===== config.mk =====
export PLATFORM = ihp-sg13g2
export DESIGN_NAME = output_unit
export DESIGN_NICKNAME = d
export VERILOG_FILES = /design/src/rtl/noc_params.sv /design/src/rtl/vc_credit_fsm.sv /design/src/rtl/output_unit.sv
export SDC_FILE = /design/constraint.sdc
export NUM_CORES = 1
export LEC_CHECK = 0
export ABC_AREA = 1
export BUFFER_PORTS_ARGS = -buffer_cell sg13g2_buf_4
export CORE_MARGIN = 24
export CORE_UTILIZATION = 53
export DETAILED_ROUTE_END_ITERATION = 8
export HOLD_SLACK_MARGIN = 0.12
export PLACE_DENSITY_LB_ADDON = 0.08
export SYNTH_ARGS = -nofsm -noshare
export SYNTH_HDL_FRONTEND = slang
export SYNTH_SLANG_ARGS = --single-unit

===== constraint.sdc =====
create_clock -name clk -period 1 [get_ports clk]
set_input_delay 0.1 -clock clk [delete_from_list [all_inputs] [get_ports clk]]
set_output_delay 0.1 -clock clk [all_outputs]
set_load 0.005 [all_outputs]

===== src/rtl/noc_params.sv =====
// Router-wide parameters and types shared by the port back ends and the allocators.
package noc_params;

    localparam int VC_NUM      = 2;
    localparam int BUFFER_SIZE = 8;
    localparam int VC_W        = (VC_NUM > 1) ? $clog2(VC_NUM) : 1;
    localparam int FLIT_DATA_W = 16;

    typedef enum logic [1:0] {
        HEAD,
        BODY,
        TAIL,
        HEADTAIL
    } flit_label_t;

    // Per-VC ownership; the VC allocator reads the same encoding.
    typedef enum logic [1:0] {
        IDLE,
        ACTIVE,
        DRAIN
    } vc_state_t;

    typedef struct packed {
        flit_label_t             label;
        logic [VC_W-1:0]         vc_id;
        logic [FLIT_DATA_W-1:0]  data;
    } flit_t;

endpackage


===== src/rtl/vc_credit_fsm.sv =====
// One VC of an output port: downstream credit counter plus packet ownership FSM.
module vc_credit_fsm
    import noc_params::*;
#(
    parameter int BUF_SIZE = BUFFER_SIZE,
    parameter int CNT_W    = $clog2(BUF_SIZE + 1)
) (
    input  logic       clk,
    input  logic       rst,
    input  logic       flit_hit,
    input  logic [1:0] flit_label,
    input  logic       credit_hit,
    output logic       credit_ok,
    output logic       free,
    output logic       err
);

    localparam logic [CNT_W-1:0] FULL = CNT_W'(BUF_SIZE);

    logic [CNT_W-1:0] r_cnt;
    logic [CNT_W-1:0] w_cnt_nxt;
    vc_state_t        r_state;
    vc_state_t        w_state_nxt;
    flit_label_t      w_label;
    logic             w_cnt_err;
    logic             w_proto_err;

    assign w_label = flit_label_t'(flit_label);

    // A flit and a credit on the same VC in one cycle cancel out.
    always_comb begin
        w_cnt_nxt = r_cnt;
        w_cnt_err = 1'b0;
        if (flit_hit && !credit_hit) begin
            if (r_cnt == '0) w_cnt_err = 1'b1;
            else             w_cnt_nxt = r_cnt - CNT_W'(1);
        end else if (credit_hit && !flit_hit) begin
            if (r_cnt == FULL) w_cnt_err = 1'b1;
            else               w_cnt_nxt = r_cnt + CNT_W'(1);
        end
    end

    always_comb begin
        w_state_nxt = r_state;
        w_proto_err = 1'b0;
        case (r_state)
            IDLE: begin
                if (flit_hit) begin
                    if (w_label == HEAD)          w_state_nxt = ACTIVE;
                    else if (w_label == HEADTAIL) w_state_nxt = DRAIN;
                    else                          w_proto_err = 1'b1;
                end
            end
            ACTIVE: begin
                if (flit_hit) begin
                    if (w_label == TAIL)          w_state_nxt = DRAIN;
                    else if (w_label != BODY)     w_proto_err = 1'b1;
                end
            end
            DRAIN: begin
                // Released only once every downstream slot has been returned.
                if (flit_hit)                     w_proto_err = 1'b1;
                else if (w_cnt_nxt == FULL)       w_state_nxt = IDLE;
            end
            default: w_state_nxt = IDLE;
        endcase
    end

    always_ff @(posedge clk or negedge rst) begin
        if (!rst) begin
            r_cnt   <= FULL;
            r_state <= IDLE;
        end else begin
            r_cnt   <= w_cnt_nxt;
            r_state <= w_state_nxt;
        end
    end

    assign credit_ok = (r_cnt != '0);
    assign free      = (r_state == IDLE);
    assign err       = w_cnt_err | w_proto_err;

endmodule


===== src/rtl/output_unit.sv =====
// Output-port back end: registers the switched flit onto the link and tracks
// per-VC downstream credits and ownership for the allocators.
module output_unit
    import noc_params::*;
(
    input  logic                     clk,
    input  logic                     rst,
    input  logic [$bits(flit_t)-1:0] flit_i,
    input  logic                     valid_i,
    input  logic                     credit_valid_i,
    input  logic [VC_W-1:0]          credit_vc_i,
    output logic [$bits(flit_t)-1:0] flit_o,
    output logic                     valid_o,
    output logic [VC_NUM-1:0]        vc_free_o,
    output logic [VC_NUM-1:0]        vc_credit_o,
    output logic                     error_o
);

    localparam int CREDIT_W = $clog2(BUFFER_SIZE + 1);

    flit_t                     w_flit;
    logic [VC_NUM-1:0]         w_err;
    logic [$bits(flit_t)-1:0]  r_flit;
    logic                      r_valid;
    logic                      r_error;

    assign w_flit = flit_t'(flit_i);

    for (genvar v = 0; v < VC_NUM; v++) begin : g_vc
        logic w_flit_hit;
        logic w_credit_hit;

        assign w_flit_hit   = valid_i && (w_flit.vc_id == VC_W'(v));
        assign w_credit_hit = credit_valid_i && (credit_vc_i == VC_W'(v));

        vc_credit_fsm #(
            .BUF_SIZE (BUFFER_SIZE),
            .CNT_W    (CREDIT_W)
        ) u_vc (
            .clk        (clk),
            .rst        (rst),
            .flit_hit   (w_flit_hit),
            .flit_label (w_flit.label),
            .credit_hit (w_credit_hit),
            .credit_ok  (vc_credit_o[v]),
            .free       (vc_free_o[v]),
            .err        (w_err[v])
        );
    end

    // Link register: data only loads on a valid flit; error is sticky until reset.
    always_ff @(posedge clk or negedge rst) begin
        if (!rst) begin
            r_flit  <= '0;
            r_valid <= 1'b0;
            r_error <= 1'b0;
        end else begin
            r_valid <= valid_i;
            if (valid_i) r_flit <= flit_i;
            if (|w_err)  r_error <= 1'b1;
        end
    end

    assign flit_o  = r_flit;
    assign valid_o = r_valid;
    assign error_o = r_error;

endmodule

==> summary.md <==
| Metric | Value |
|---|---|
| IO buf count | 48 |
| Level count of the clock H-tree | 3 |
| Share of the synthesized area in the top cell type | 0.5198 |
| Clock latency on the worst-skew pair | 0.22 ns |
| Total via count after detailed routing | 1628 |
| Element type at the critical path end | flop |
| IR drop worst, VDD | 0.02282 V |
| Global-route wire length before repair | 10780 µm |
| DRC violation total after the first TritonRoute iteration | roughly 130 |
| Endpoints failing setup | 0 |
| Xor-xnor portion of the synthesized cell area | 0.004668 |
| Number of filler cells placed in the layout | 202 |
| HPWL after detailed placement | 4986 µm |
| Outcome | finished, final reports clean |
| Critical Path RT | 1.11 ns |
| Post-layout worst setup margin | roughly 0.030 ns |
| Leakage power of the design | 106.5 nW |
| Placer congestion estimate | 0.5164 |
| Yosys cell types | 25 |
| Summed instance area of the synthesized netlist | approximately 0.0031 mm² |
| Post-CTS clock slew at the launch and capture registers of the worst setup and hold paths | 0.04 ns |
| Drt wl/cell | 24.00 µm |
| Simple-gate portion of the synthesized area | 0.2713 |
| Initial cell density of the core | 0.5674 |
| 1st-pass router iterations | 4 |
| Crit start category | flop |
| Category of the most critical setup path | reg -> reg |
| Number of maximum-capacitance violations | 0 |
| Number of primary I/O pins | 49 |
| Synthesis-to-finish area growth | 43.12% |
| Antenna-violating nets left | 0 |
| Reg-to-reg startpoint | g_vc[1].u_vc.r_cnt[0] |
| Number of design rule violations left after detail routing | 0 |
| Worst setup slack after placement | -0.02372 ns |
| Number of placed instances, taps included | 244 |
| Worst clock skew | between 0.003 and 0.004 ns |
| Metal4 Track Usage GR | 0.001483 |
| Sequential power share | 0.578 |
| Timing-limited maximum frequency | 1031 MHz |
| Combined flip-flop and latch cell area | 0.001628 mm² |
| Area of the placeable core | between 0.005 and 0.006 mm² |
| Clock tree from TritonCTS | done |
| Share of total power consumed by net switching | 0.2485 |
| DRT Wirelength | 6816 µm |
| Non-filler cells in the finished layout | roughly 280 |
| Metal3 track demand over resource | 0.08797 |
| Routing usage on Metal2 | 0.1750 |
| Full die area | 0.01553 mm² |
| Internal Dissipation | 2.951 mW |
| Headroom to the max-slew limit | 0.9071 |
| Comb pwr share | 0.250 |
| Antenna diode count | 0 |
| Startpoint of the worst hold path | flit_i[18] |
| Vias per inst | 5.732 |
| Vias in the first global route | 1638 |
| Y dimension of the die | 124.6 µm |
| Switching component of the power | 0.9757 mW |
| Synthesized Nets | 215 |
| Portion of netlist area occupied by mux cells | 0.09918 |
| Footprint of the multi-input gates | around 0.0014 mm² |
| Count of yosys warnings during synthesis | 1 |
| Number of clock sinks | 33 |
| Hold Fails Final Rpt | 0 |
| Fraction of the mapped netlist area in compound gates | 0.05658 |
| Syn_area_per_cell | 16.28 µm² |
| Clock Path Buffers | 2 |
| Commonest non-fill, non-tap cells in the layout | buf_4 (57), nand2_1 (28), dfrbpq_1 (27) |
| Final worst path period share | 0.9699 |
| Final nets | between 300 and 400 |
| Yosys top cell by area | dfrbpq_1 |
| Most common cell after layout, fill and taps aside | buf_4 |
| Root Buffer Master | buf_4 |
| CP max FO | 6 |
| Dominant combinational cell family by area after synthesis | simple AND/OR/NAND/NOR gates |
| Max Transition Viols Final | 0 |
| Final total negative setup slack | 0 ns |
| Synthesized netlist cell count | 191 |
| Minimum period implied by the final worst setup slack | 0.9699 ns |
| Pwr/cell area | 882.3 mW/mm² |
| Number of clock buffers inserted by TritonCTS | 9 |
| Crit path arrival time | about 1.1 ns |
| Fraction of final layout cells sized beyond drive strength 1 | 0.3486 |
| Number of max-fanout violations in the final report | 0 |
| Maximum number of pins on one net before global-route repair | 9 |
| Width of the chip | 124.6 µm |
| Post-synthesis sequential area ratio | 0.5198 |
| Gr ovfl total | 0 |
| Clock Power Share | 0.172 |
| Path class of the lowest-slack min-delay path | in -> reg |
| CP Launch Point | g_vc[1].u_vc.r_cnt[0] |
| Tap Cells | 0 |
| Transition at the pin with the smallest max-transition slack | 0.2329 ns |
| Final Power | 3.927 mW |
| Post-synthesis register bit count | 33 |
| Top area cells in the synthesized netlist | dfrbpq_1 (52%), mux2_1 (9.9%), nand2_1 (9.1%) |
| Setup repair after global routing missed its margin | yes |
| Overall Global Routing Usage | 0.06347 |
| GRT Max-Usage Layer | Metal2 |
| Number of antenna violations at the first check in global routing | 0 |
| Number of placement rows | 19 |
[timing repair]
| item | in CTS | in global routing |
|---|---|---|
| pin swaps | 1 | 9 |
| endpoints found under the hold margin | 21 | 0 |
| gates resized for setup | 0 | 28 |
| setup endpoints to repair | 1 | 3 |
| setup buffers | 1 | 3 |
| hold buffers | 20 | 0 |
[state kept, by name, indices dropped and copies added, names as in the netlist]
| register | cells |
|---|---|
| error_o | 1 |
| flit_o | 19 |
| g_vc.u_vc.r_state | 4 |
| valid_o | 1 |
| g_vc.u_vc.r_cnt | 8 |
[cell families (layout without fill, tap and decap cells)]
family | count (synthesis) | after routing
muxes | 17 | 17
and+or+nand+nor | 98 | 98
AOI/OAI and AO/OA | 18 | 18
buffers and inverters | 24 | 117
DFF | 33 | 33
xor gates and xnor gates | 1 | 1
[synth_stat cells]
cell / instances
nand2_1: 39
o21ai_1: 6
a21oi_1: 8
nor2_1: 18
nor2b_2: 1
nor3_1: 4
nand2_2: 6
nor2b_1: 1
nor2_2: 3
dfrbpq_1: 33
mux2_1: 17
and2_1: 1
inv_1: 16
nand2b_1: 8
inv_2: 1
nand3b_1: 3
nor3_2: 3
a22oi_1: 1
inv_4: 1
nand4_1: 3
buf_1: 5
buf_2: 1
xnor2_1: 1
nand3_1: 8
a21o_1: 3
[layer usage]
metal | wire (µm) | vias to the layer above | part of all wire
Metal2 | 3923 | 732 | 0.58
Metal4 | 269 | 2 | 0.039
Metal1 | - | 833 | -
Metal3 | 2611 | 61 | 0.38
Metal5 | 12 | - | 0.0018
[per-stage QoR]
step	util	hold WS, ns	area [µm²]
CTS	0.7925	0.1243	4344
floorplan	-	0.1322	3110
global route	0.8120	0.1305	4451
global placement	0.7008	0.2835	3841
detailed placement	0.7008	0.2909	3841
finish	0.8120	0.1347	4451
[final timing paths]
check                      slack, ns                       to  depth (start not counted)
setup / recovery                0.03  g_vc[1].u_vc.r_state[1]                          9
hold / removal                  0.13  g_vc[0].u_vc.r_state[0]                          4
setup reg to reg                0.03  g_vc[1].u_vc.r_state[1]                          9
hold reg to reg                 0.32                  error_o                          1
max in group asynchronous       0.24               flit_o[16]                          3
min in group asynchronous       0.46               flit_o[10]                          2
[area by class of cell]
type | count | share of cell area
Sequential cell | 33 | 0.3657
Inverter | 18 | 0.02446
Clock inverter | 7 | 0.008561
Timing Repair Buffer | 83 | 0.2540
Multi-Input combinational cell | 134 | 0.3180
Clock buffer | 9 | 0.02935
[worst max-delay path, cell delays in order, from the launching register on]
cell,delay [ns]
dfrbpq_2,0.23
nand2_2,0.08
nor3_2,0.16
buf_1,0.11
nor3_1,0.04
nor2_2,0.08
nor2_2,0.05
nand2_1,0.04
nand2_1,0.04
nand2_1,0.03
[power groups by stage]
stage	combinational (mW)	sequential (mW)	clock (mW)
2_1_floorplan	0.518	2.21	0
3_3_place_gp	0.800	2.24	0
3_5_place_dp	0.830	2.25	0
4_1_cts	0.883	2.23	0.693
5_1_grt	1.09	2.30	0.759
6_report	0.980	2.27	0.676
(Power assumes the default switching activity.)
